===== config.mk =====
export PLATFORM = asap7
export DESIGN_NAME = flash_read_arbiter
export DESIGN_NICKNAME = d
export VERILOG_FILES = /design/src/rtl/flash_read_arbiter.sv
export SDC_FILE = /design/constraint.sdc
export NUM_CORES = 1
export LEC_CHECK = 0
export BUFFER_PORTS_ARGS = -buffer_cell BUFx2_ASAP7_75t_R
export CAP_MARGIN = 20
export CORE_UTILIZATION = 57
export CORNER = BC
export CTS_BUF_LIST = BUFx4_ASAP7_75t_R BUFx8_ASAP7_75t_R
export DETAILED_ROUTE_END_ITERATION = 6
export GPL_TIMING_DRIVEN = 0
export PLACE_DENSITY_LB_ADDON = 0.15
export RECOVER_POWER = 50
export SYNTH_ARGS = -nofsm -noshare
export SYNTH_HDL_FRONTEND = slang
export SYNTH_SLANG_ARGS = --single-unit
export TNS_END_PERCENT = 30

===== constraint.sdc =====
# times in ps, capacitances in fF
create_clock -name clk -period 540 [get_ports clk]
set_input_delay 27 -clock clk [delete_from_list [all_inputs] [get_ports clk]]
set_output_delay 27 -clock clk [all_outputs]
set_load 2 [all_outputs]

===== src/rtl/flash_read_arbiter.sv =====
// flash_read_arbiter: two-port round-robin read sequencer for the shared
// flash Avalon-MM read master, with a per-transfer timeout abort.
`timescale 1ns/1ps
module flash_read_arbiter #(
  parameter int ADDR_W      = 23,
  parameter int DATA_W      = 16,
  parameter int TIMEOUT_CYC = 255
) (
  input  logic              clk,
  input  logic              reset,
  input  logic              req0,
  input  logic [ADDR_W-1:0] req0_addr,
  output logic              req0_done,
  output logic [DATA_W-1:0] req0_data,
  output logic              req0_err,
  input  logic              req1,
  input  logic [ADDR_W-1:0] req1_addr,
  output logic              req1_done,
  output logic [DATA_W-1:0] req1_data,
  output logic              req1_err,
  output logic              flash_read,
  output logic [ADDR_W-1:0] flash_address,
  input  logic              flash_waitrequest,
  input  logic              flash_readdatavalid,
  input  logic [DATA_W-1:0] flash_readdata,
  output logic              busy,
  output logic              owner
);

  localparam int CNT_W = $clog2(TIMEOUT_CYC + 1);
  localparam logic [CNT_W-1:0] CNT_LAST = CNT_W'(TIMEOUT_CYC - 1);

  typedef enum logic [1:0] {
    S_IDLE,
    S_ISSUE,
    S_WAIT,
    S_DONE
  } state_e;

  state_e            state_q, state_d;
  logic [CNT_W-1:0]  cnt_q, cnt_d;
  logic              last_q, last_d;
  logic              owner_q, owner_d;
  logic [ADDR_W-1:0] addr_q, addr_d;
  logic              rd_q, rd_d;
  logic              busy_q, busy_d;
  logic              done0_q, done0_d;
  logic              done1_q, done1_d;
  logic              err0_q, err0_d;
  logic              err1_q, err1_d;
  logic [DATA_W-1:0] data0_q, data0_d;
  logic [DATA_W-1:0] data1_q, data1_d;

  logic grant;
  logic expire;
  logic fin;
  logic tmo;
  logic cap;

  always_comb begin
    state_d = state_q;
    cnt_d   = cnt_q;
    last_d  = last_q;
    owner_d = owner_q;
    addr_d  = addr_q;
    rd_d    = rd_q;
    data0_d = data0_q;
    data1_d = data1_q;
    fin     = 1'b0;
    tmo     = 1'b0;
    cap     = 1'b0;
    expire  = (cnt_q == CNT_LAST);
    // a lone request wins; a tie goes to the port not served last
    grant   = req1;
    if (req0 && req1) begin
      grant = ~last_q;
    end

    unique case (state_q)
      S_IDLE: begin
        if (req0 || req1) begin
          state_d = S_ISSUE;
          owner_d = grant;
          addr_d  = grant ? req1_addr : req0_addr;
          rd_d    = 1'b1;
          cnt_d   = '0;
        end
      end
      S_ISSUE: begin
        cnt_d = cnt_q + 1'b1;
        if (expire) begin
          rd_d = 1'b0;
          fin  = 1'b1;
          tmo  = 1'b1;
        end else if (!flash_waitrequest) begin
          rd_d    = 1'b0;
          state_d = S_WAIT;
        end
      end
      S_WAIT: begin
        cnt_d = cnt_q + 1'b1;
        // data beats an expiring counter on the same edge
        if (flash_readdatavalid) begin
          fin = 1'b1;
          cap = 1'b1;
        end else if (expire) begin
          fin = 1'b1;
          tmo = 1'b1;
        end
      end
      S_DONE: begin
        last_d  = owner_q;
        state_d = S_IDLE;
      end
      default: begin
        state_d = S_IDLE;
      end
    endcase

    if (fin) begin
      state_d = S_DONE;
    end
    if (cap && !owner_q) begin
      data0_d = flash_readdata;
    end
    if (cap && owner_q) begin
      data1_d = flash_readdata;
    end

    done0_d = fin && !owner_q;
    done1_d = fin && owner_q;
    err0_d  = tmo && !owner_q;
    err1_d  = tmo && owner_q;
    busy_d  = (state_d != S_IDLE);
  end

  always_ff @(posedge clk) begin
    if (reset) begin
      state_q <= S_IDLE;
      cnt_q   <= '0;
      last_q  <= 1'b1;
      owner_q <= 1'b0;
      addr_q  <= '0;
      rd_q    <= 1'b0;
      busy_q  <= 1'b0;
      done0_q <= 1'b0;
      done1_q <= 1'b0;
      err0_q  <= 1'b0;
      err1_q  <= 1'b0;
      data0_q <= '0;
      data1_q <= '0;
    end else begin
      state_q <= state_d;
      cnt_q   <= cnt_d;
      last_q  <= last_d;
      owner_q <= owner_d;
      addr_q  <= addr_d;
      rd_q    <= rd_d;
      busy_q  <= busy_d;
      done0_q <= done0_d;
      done1_q <= done1_d;
      err0_q  <= err0_d;
      err1_q  <= err1_d;
      data0_q <= data0_d;
      data1_q <= data1_d;
    end
  end

  assign flash_read    = rd_q;
  assign flash_address = addr_q;
  assign busy          = busy_q;
  assign owner         = owner_q;
  assign req0_done     = done0_q;
  assign req1_done     = done1_q;
  assign req0_err      = err0_q;
  assign req1_err      = err1_q;
  assign req0_data     = data0_q;
  assign req1_data     = data1_q;

endmodule


==> out/summary.md, run 1 <==
The floorplan core area was 84.77 um^2. The H-tree generated during clock tree synthesis spans 3 levels. The average routed wire per standard cell was 1.729 um; the cell row count was 34.

The layout cell share with drive strength beyond 1 works out to 0.5279. The cell at the root of the clock tree was BUFx4. The largest area contributor in the synthesized netlist was DFFHQNx1.

After routing the design area is 63.86 um^2. Clock tree synthesis found a total of 73 sinks. The slowest stage of the critical path is the OR4x2 cell.

The fraction of synthesized cell area taken by the top area cell type came out at 0.4320. TritonCTS built the clock tree. The fraction of the cycle the final worst path needs was 0.3548. Sequential-to-total area share from yosys stat: 0.4320. Data arrives at the worst endpoint at 230 ps.

The area after detailed placement is 60.59 um^2. The all-layer global routing usage was 0.1050. The flow ran to the end, and the final reports show no timing, DRC or antenna violations. After the first detailed-routing iteration, the DRC count stood at 137. The count of cell types in the netlist was 26; the post-CTS setup repair buffer count was 0. The mapped netlist covers 49.28 um^2.

STA puts the critical path data required time at 578 ps. Yosys instantiated no cell more often than OA211x2. Dividing the detail-routed via count by the number of cells gives 6.506. The logs give 1077 um for the post-detailed-routing wire length and 39.26 nW for the reported leakage power. The final route contains 4053 vias.

Fill cells in the final layout number 490. Buffers inserted during clock tree synthesis total 9. Setup repair after global routing left no endpoint under its margin. Port buffering added 128 buffers. The kind of start point of the critical path was a register. On the worst path, the slowest cell contributes a delay of 42 ps.

Excluding fillers, the count of instances in the completed layout stands at 623. The starting density of the core was 0.5814; the maximum buffer depth of the clock tree was 2. In this run the power density over the cells is 7570 nW/um^2. The total overflow left after global routing is 0. The fraction of synthesis flops using an asynchronous set or reset pin is 0. The largest fanout on the critical path was 9. The source-to-sink clock delay at the later pin of the worst-skew pair is 48 ps, and the HPWL after detailed placement is 839.9 um.

The signal on the critical path passes through BUFx2 -> XNOR2x2 -> OR4x2 -> OR4x1 -> OAI21x1. The tools report the number of instances in the synthesized netlist as 391. STA classifies the critical path endpoint as a register.

Entering global routing, the biggest net connects 16 pins. The clock transition at the registers of the reported paths is 20 ps, and the slew at the pin with the worst max-slew slack is 44.67 ps. The tool flagged a number of max-cap violations equal to 0. The average instance area after synthesis was 0.1260 um^2. Measured along the x axis, the die boundary spans 11.30 um. Setup-violating endpoint count in the final report: 0. The count of final hold-check violations is 0, and the global-route wire length before repair is 1719 um. The die covers 127.6 um^2.

The critical path in this run is classified as register to register. The residual DRC count was 0. The worst hold path belongs to the class input port to register. The maximum ir drop on the vdd rail was 2007 uV. The clock period could shrink to 191.6 ps. When the netlist entered floorplanning its net count stood at 459. The number of global-route vias before repair was 3962; the number of search-and-repair iterations in the first detailed-routing pass was 4. Counting flops and latches in the post-synthesis netlist gives 73.

After synthesis, the cell types taking the most area are DFFHQNx1, OA211x2, NAND2x1. At the end of the flow, the number of nets in the layout was 618. For the final database, setup skew stands at 2.919 ps. The instance count after placement with tap cells included is 587. Relative to the synthesized area, the layout overhead comes to 29.59%. The count of antenna diodes in the layout is 0, and the final-layout setup total negative slack is 0 ps. The number of warnings printed during yosys synthesis is 1, and the highest attainable clock frequency is 5220 MHz. The relative slew slack was 0.8604.

The count of pins over their slew limit came out at 0. In the synthesized netlist the dominant register cell turns out to be DFFHQNx1. By count the netlist is led by OA211x2, DFFHQNx1, INVx1.

The tools report the number of placed I/O pins as 130. Number of nets still failing antenna checks after routing: 0. The die is 11.30 um tall. The congestion estimate from routability-driven global placement came to 0.5437.
-- path summary, 6_finish.rpt --
path / startpoint / end / slack, ps / cells past startpoint
max: state_q[0] / cnt_q[7] / 348 / 5
min reg2reg: owner / req0_err / 48 / 1
max reg2reg: state_q[0] / cnt_q[7] / 348 / 5
min: flash_readdatavalid / req0_err / 5 / 3
-- flip-flops by register name (all words and copies together) (netlist names), 2 cells and up --
| signal | count |
|---|---|
| flash_address | 23 |
| req0_data | 16 |
| req1_data | 16 |
| cnt_q | 8 |
| state_q | 2 |
-- metal layers --
metal | wire (um) | vias to the layer above | global-route usage
M1 | - | 1632 | -
M4 | 100 | 94 | 0.03358
M7 | 0 | - | 0
M5 | 82 | 0 | 0.05328
M3 | 522 | 264 | 0.2165
M2 | 372 | 2063 | 0.2111
M6 | 0 | 0 | 0
-- through the flow --
stage          power [W]    util  worst slack, ps  hold WS [ps]
6_report       0.0004834  0.7534            348.4         5.018
5_1_grt        0.0004952  0.7534            342.3         4.791
4_1_cts        0.0004846  0.7542            354.3         4.255
3_5_place_dp   0.0003496  0.7148            352.6         37.07
3_3_place_gp   0.0003482  0.7148            355.4         36.90
2_1_floorplan  0.0003166       -            359.7         35.09
-- cells by family (layout without fill, tap and decap cells) --
| logic type | after synthesis | in the layout | share of synthesized area |
|---|---|---|---|
| xor gates and xnor gates | 2 | 2 | 0.006509 |
| DFF | 73 | 73 | 0.4320 |
| and+or+nand+nor | 87 | 87 | 0.1618 |
| AOI/OAI and AO/OA | 127 | 127 | 0.2873 |
| buffers and inverters | 102 | 266 | 0.1124 |
-- cells in the final DEF, fill, tap and decap left out --
master        count
OR2x2             4
OR4x2             2
AOI211x1          1
OA31x2            1
INVx6             2
OR3x1             4
NAND2x1          58
AOI21x1           5
DFFHQNx1         73
OR3x4             1
BUFx2           173
OA211x2          84
AND4x2            1
CKINVDCx5p33      1
NAND3x1           2
OAI22x1           1
OAI21x1           6
BUFx4             9
NOR2x1            4
INVx8             1
AND2x2            2
OR3x2             2
AND3x1            3
BUFx3             4
BUFx6f            1
OR4x1             4
XOR2x2            1
AO21x1           29
INVx1            72
XNOR2x2           1
INVx4             3
-- cell type report --
class / count / area (um^2) / area share
tap: 68 / 1.983 / 0.03105
multi-input combinational: 216 / 22.45 / 0.3516
clock inverter: 7 / 0.9623 / 0.01507
clock buffer: 9 / 0.9185 / 0.01438
inverter: 72 / 3.149 / 0.04932
timing repair buffer: 148 / 10.79 / 0.1689
sequential: 73 / 21.29 / 0.3333
buffer: 30 / 2.318 / 0.03630
-- critical path, delay by kind of cell, from the launching register on --
family / cells / cell delay (ps)
xor+xnor: 1 / 41
simple gates: 2 / 73
buf+inv: 1 / 23
flops: 1 / 37
compound gates: 1 / 6
-- where the power goes --
| part | switching (W) | internal, W | leakage, nW |
|---|---|---|---|
| Clock | 0.0000882 | 0.0000510 | 1.30 |
| Sequential | 0.00000980 | 0.000223 | 11.9 |
| Combinational | 0.0000541 | 0.0000571 | 26.1 |
-- repair_timing --
action	in CTS	in global routing
hold endpoints to repair	38	0
gates resized for setup	0	0
hold buffers	20	0
Power figures use the tool's default switching activity.
==> run 2: changes to the inputs <==
Settings changed: CORE_UTILIZATION 57 to 53.
Clock period 540 ps to 184 ps, I/O delays scaled along.
==> out/summary.md, run 2 (synthesized netlist as in run 1, its figures left out) <==
The run finished with clean final reports. The congestion estimate from routability-driven global placement came to 0.5479. Relative slew slack: 0.8664.

The final-layout setup total negative slack is 0 ps, and the via count is 4250. Counting cells, the worst reg-to-reg path comes to 5. The tools report the setup-violating endpoint count in the final report as 0. In this design, the stage delay of the slowest critical-path cell is 40 ps.

Source-to-sink clock delay at the later pin of the worst-skew pair: 46 ps. The tools report the cell at the root of the clock tree as BUFx4. The slew at the pin with the worst max-slew slack works out to 42.74 ps.

Summed over all cells, the static leakage comes to 41.18 nW. The critical path's most frequent cell was OR4x2. Summing all multi-input logic gate instances after layout gives 22.48 um^2. Worst hold path cell count: 4.

The post-detailed-routing wire length was 1134 um; the port buffer count was 128. The maximum number of pins on one net before global-route repair was 13; the area growth from synthesis to layout was 35.12%. The number of vias per cell is 6.391, and the worst-case clock skew is 2.466 ps. The register with the most flip-flops in the layout has 23 of them. For this run, the top clock speed supported by timing is 5583 MHz. The startpoint identified for the worst hold timing path is reset.

Worst setup path category: register to register. Across all register-to-register paths, the minimum setup slack is 5 ps. The library cell used most frequently in the layout, excluding fill and tap cells, is BUFx2. Along the worst path, the maximum fanout reaches 8. The all-layer global routing usage was 0.1040; the average routed wire per standard cell was 1.705 um. The end-of-flow core utilization is 0.7331, and the clock sink count is 73. The top cell types in the final layout, fill and taps aside, are BUFx2, OA211x2, DFFHQNx1. The number of buffer and inverter stages on the critical path was 1. The final layout contains 659 nets. Across the VDD grid, the largest voltage drop is 7687 uV.

Starting density of the core: 0.5425. The standard cell with the maximum stage delay on the critical path was OR4x2. The count of final hold-check violations was 0. For this design the top-level I/O count stands at 130. Shortest period the worst path allows: 179.1 ps. The run gives 217 ps as the data arrival time at the worst-slack endpoint. The worst setup path is captured at a register. The power per unit of standard cell area came out at 20770 nW/um^2. In the routed design, unresolved DRC markers number 0. Top cell family by delay on the critical path: simple AND/OR/NAND/NOR gates. The count of nets left with antenna violations once routing finished came out at 0. Count of pins over their slew limit: 0.

The number of search-and-repair iterations in the first detailed-routing pass is 4, and the max-capacitance violation count is 0. Setup repair after global routing left no endpoint under its margin. The kind of start point of the critical path was a register.

The tools report the number of global-route vias before repair as 4154. The path with the worst hold slack has its endpoint at cnt_q[4]. The logs give 0.001383 W for the final total power and 2 for the maximum buffer depth of the clock tree. The clock tree synthesis step divided the H-tree into 3 levels. The worst register-to-register path ends at cnt_q[7]. Count of antenna diodes in the layout: 0.

The filler cells instantiated in the layout total 492. For the cell row count, the log shows 35. Detailed placement ended at an HPWL of 829.8 um. The logs give 221 ps for the data required time at the worst endpoint and 90.83 um^2 for the floorplan core area. TritonCTS built the clock tree. Walking the worst path, the cells encountered are BUFx3 -> OR4x2 -> OR4x2 -> OR4x1 -> OAI21x1. The clock transition at the registers of the reported paths is 17 ps, and the number of clock buffers inserted by TritonCTS is 9. The die footprint came out at 135.5 um^2. The startpoint identified for the worst register-to-register timing path is cnt_q[0].

The layout cell share with drive strength beyond 1 came out at 0.5630. From left edge to right edge, the die measures 11.64 um. The min-delay analysis places its worst path in the category input port to register. The sequential cells in the finished layout cover a total of 21.29 um^2.

The total overflow left after global routing is 0. The fraction of the cycle the final worst path needs was 0.9734; the chip height was 11.64 um. The tools report the DRC marker count from the first detailed-route iteration as 95. The logs give 0.6525 ps for the final hold slack and 1849 um for the global-route wire length before repair.
## run 2: cell types whose count changed in the layout (fill, tap and decap cells not counted), sizes merged
cell and delta:
BUF +41, CKINVDC -1
## run 2: worst max path at each step
stage,from,endpoint,cells after the start
final,cnt_q[0],cnt_q[7],5
after global routing,cnt_q[0],cnt_q[7],5
after CTS,state_q[1],req0_data[15],5
after detailed placement,state_q[0],cnt_q[7],5
after global placement,state_q[0],cnt_q[7],5
after floorplan,state_q[0],cnt_q[7],5
## run 2: power breakdown
part / internal, W / switching [W]
sequential: 0.000657 / 0.0000290
clock: 0.000132 / 0.000216
combinational: 0.000186 / 0.000164
## run 2: worst reg2reg max path: stages (launching register included)
cell and delay [ps]:
DFFHQNx1 36, BUFx3 20, OR4x2 37, OR4x2 40
OR4x1 31, OAI21x1 7
## run 2: repair_timing
action,CTS,global route
setup endpoints to repair,1,27
setup buffers,1,0
hold endpoints to repair,66,0
resized for setup,0,7
pin swaps,1,0
hold buffers,60,0
## run 2: area by class of cell
cell class              count  area share
well taps                  70     0.03065
multi-input cells         216      0.3376
flip-flops and latches     73      0.3197
inverters                  72     0.04730
plain buffers              30     0.03744
clock buffers               9     0.01379
repair buffers            189      0.2071
clock inverters             6    0.006350
## run 2: layer usage
metal | GRT usage | wire length (um) | up-vias | part of all wire
M3 | 0.2108 | 544 | 278 | 0.48
M4 | 0.02660 | 101 | 104 | 0.089
M5 | 0.05418 | 92 | 2 | 0.081
M6 | 0 | 0 | 0 | 0
M1 | - | - | 1713 | -
M2 | 0.2175 | 395 | 2153 | 0.35
M7 | 0 | 0 | - | 0
## run 2: stage by stage
| stage | cells | area [um^2] | worst slack (ps) |
|---|---|---|---|
| floorplan | 391 | 49.28 | 3.664 |
| global placement | 589 | 60.65 | -1.096 |
| detailed placement | 589 | 60.65 | -1.931 |
| CTS | 665 | 66.46 | 3.090 |
| global route | 665 | 66.59 | 0.4284 |
| finish | 665 | 66.59 | 4.892 |
==> run 3: changes to the inputs <==
==> constraint.sdc (replaced) <==
# times in ps, capacitances in fF
create_clock -name clk -period 184 [get_ports clk]
set_input_delay 55.2 -clock clk [delete_from_list [all_inputs] [get_ports clk]]
set_output_delay 55.2 -clock clk [all_outputs]
set_load 2 [all_outputs]
==> out/summary.md, run 3 (synthesized netlist as in run 1, its figures left out) <==
After layout, the minimum clock period comes to 178.9 ps. STA classifies the critical path endpoint as a register. The area growth from synthesis to layout is 26.95%. In this run, the number of DRC markers left after iteration 0 of detailed routing was 68.

The count of antenna diodes in the layout is 0. The top cell family by delay on the critical path is simple AND/OR/NAND/NOR gates. The data required time at the worst endpoint is 221 ps, and the highest attainable clock frequency is 5589 MHz.

The chip height came out at 11.64 um. In this run, post-CTS hold repair placed 0 buffers. The library cells used most frequently in the layout, excluding fill and tap cells, are BUFx2, OA211x2, DFFHQNx1.

TritonCTS built the clock tree. The number of search-and-repair iterations in the first detailed-routing pass is 4, and the filler cell count in the final layout is 520. The standard cell with the maximum stage delay on the critical path was OR4x2. The run gives 60.65 um^2 as the area after detailed placement.

The reported leakage power is 38.91 nW. Leaving out fill and tap cells, the most frequent cell in the layout is BUFx2. STA classifies the critical path startpoint as a register. Cell row count: 35.

The fraction of the cycle the final worst path needs is 0.9725. The cell area after layout is 62.56 um^2. After detailed routing, the number of vias per cell comes to 6.496. The final layout contains 603 nets.

The logs give 0.8656 for the relative slew slack and 0.09615 for the all-layer global routing usage. Maximum buffer depth of the clock tree: 2. The congestion estimate from routability-driven global placement came to 0.5479. The run finished with clean final reports.

CTS built an H-tree with a depth of 3. Setup repair after global routing left no endpoint under its margin. The logs give 0 for the total grt overflow and 0 for the number of nets still failing antenna checks after routing. The critical path's most frequent cell was OR4x2. Entering global routing, the biggest net connects 13 pins. Dividing the detail-routed wire length by the instance count gives 1.731 um.

Between clock sinks in the finished design, the worst skew comes to 2.590 ps. The number of buffer and inverter stages on the critical path is 1. The port buffer count was 128. Clock-pin slew was measured on the worst setup and hold paths at 17 ps. The run gives 3876 as the number of global-route vias before repair. The register with the most flip-flops in the layout has 23 of them.

The starting density of the core is 0.5425, and the final-layout setup total negative slack is 0 ps. For this design the ratio of total power to cell area is 21750 nW/um^2. For the count of pins over their slew limit, the log shows 0. The critical path goes through BUFx3 -> OR4x2 -> OR4x2 -> OR4x1 -> OAI21x1. The clock sink count is 73, and the number of clock buffers inserted by TritonCTS is 9.

The first global-routing pass estimated 1707 um of wire. End-of-flow core utilization: 0.6888. The die covers 135.5 um^2.

The tightest min-delay check is of the input port to register type. The HPWL after detailed placement is 829.8 um. The setup-violating endpoint count in the final report is 0, and the slew at the pin with the worst max-slew slack is 43.00 ps. 130 I/O pins were placed. The logs give 589 for the instance count after placement with tap cells included and 15.34 ps for the final hold slack. Count of final hold-check violations: 0. The tree is rooted in a BUFx4. By startpoint and endpoint, the worst setup path is classified as register to register. The residual DRC count was 0; the largest fanout on the critical path was 8.

The clock reaches the later pin of the worst-skew pair after 46 ps. The post-layout instance count excluding filler cells came out at 609. Wires add up to 1054 um. Max-cap violations in this run came to 0.

Summing over every cut layer, the via total after detailed routing is 3956. Layout cell share with drive strength beyond 1: 0.5213. The delay of the slowest cell on the worst path was 40 ps. The worst-case IR drop observed on VDD is 7687 uV. The data arrival time at the worst-slack endpoint came out at 216 ps.

The die width was 11.64 um; the floorplan core area was 90.83 um^2.
## run 3: where the power goes
group	internal, W	total [W]	switching [W]
logic	0.000171	0.000330	0.000159
clock network	0.000132	0.000346	0.000215
registers	0.000657	0.000685	0.0000279
## run 3: per-layer routing
metal,vias to the layer above,wire length [um],GRT usage
M1,1601,-,-
M2,2029,393,0.2045
M3,226,487,0.1881
M4,100,84,0.02572
M5,0,89,0.05448
M6,0,0,0
M7,-,0,0
## run 3: layout make-up
type	count	area, um^2	share of cell area
buffer	30	2.479	0.03962
timing repair buffer	133	9.754	0.1559
clock buffer	9	0.9185	0.01468
clock inverter	6	0.4228	0.006758
sequential	73	21.30	0.3405
multi-input combinational	216	22.48	0.3594
inverter	72	3.164	0.05057
tap	70	2.041	0.03263
## run 3: repair_timing
| action | CTS | global route |
|---|---|---|
| setup buffers | 1 | 4 |
| setup endpoints to repair | 2 | 28 |
| pin swaps | 0 | 1 |
| cloned | 0 | 0 |
| resized for setup | 2 | 6 |
## run 3: path summary, 6_finish.rpt
path	cells after the start	end	from	slack, ps
max reg2reg	5	cnt_q[7]	cnt_q[0]	5
max	5	cnt_q[7]	cnt_q[0]	5
min reg2reg	2	cnt_q[7]	cnt_q[6]	47
min	2	cnt_q[4]	reset	15
## run 3: per-stage QoR
step / total power [W] / setup slack, ps
2_1_floorplan: 0.0009290 / 3.664
3_3_place_gp: 0.001023 / -24.27
3_5_place_dp: 0.001026 / -24.61
4_1_cts: 0.001356 / -0.4633
5_1_grt: 0.001399 / 0.1766
6_report: 0.001361 / 5.062
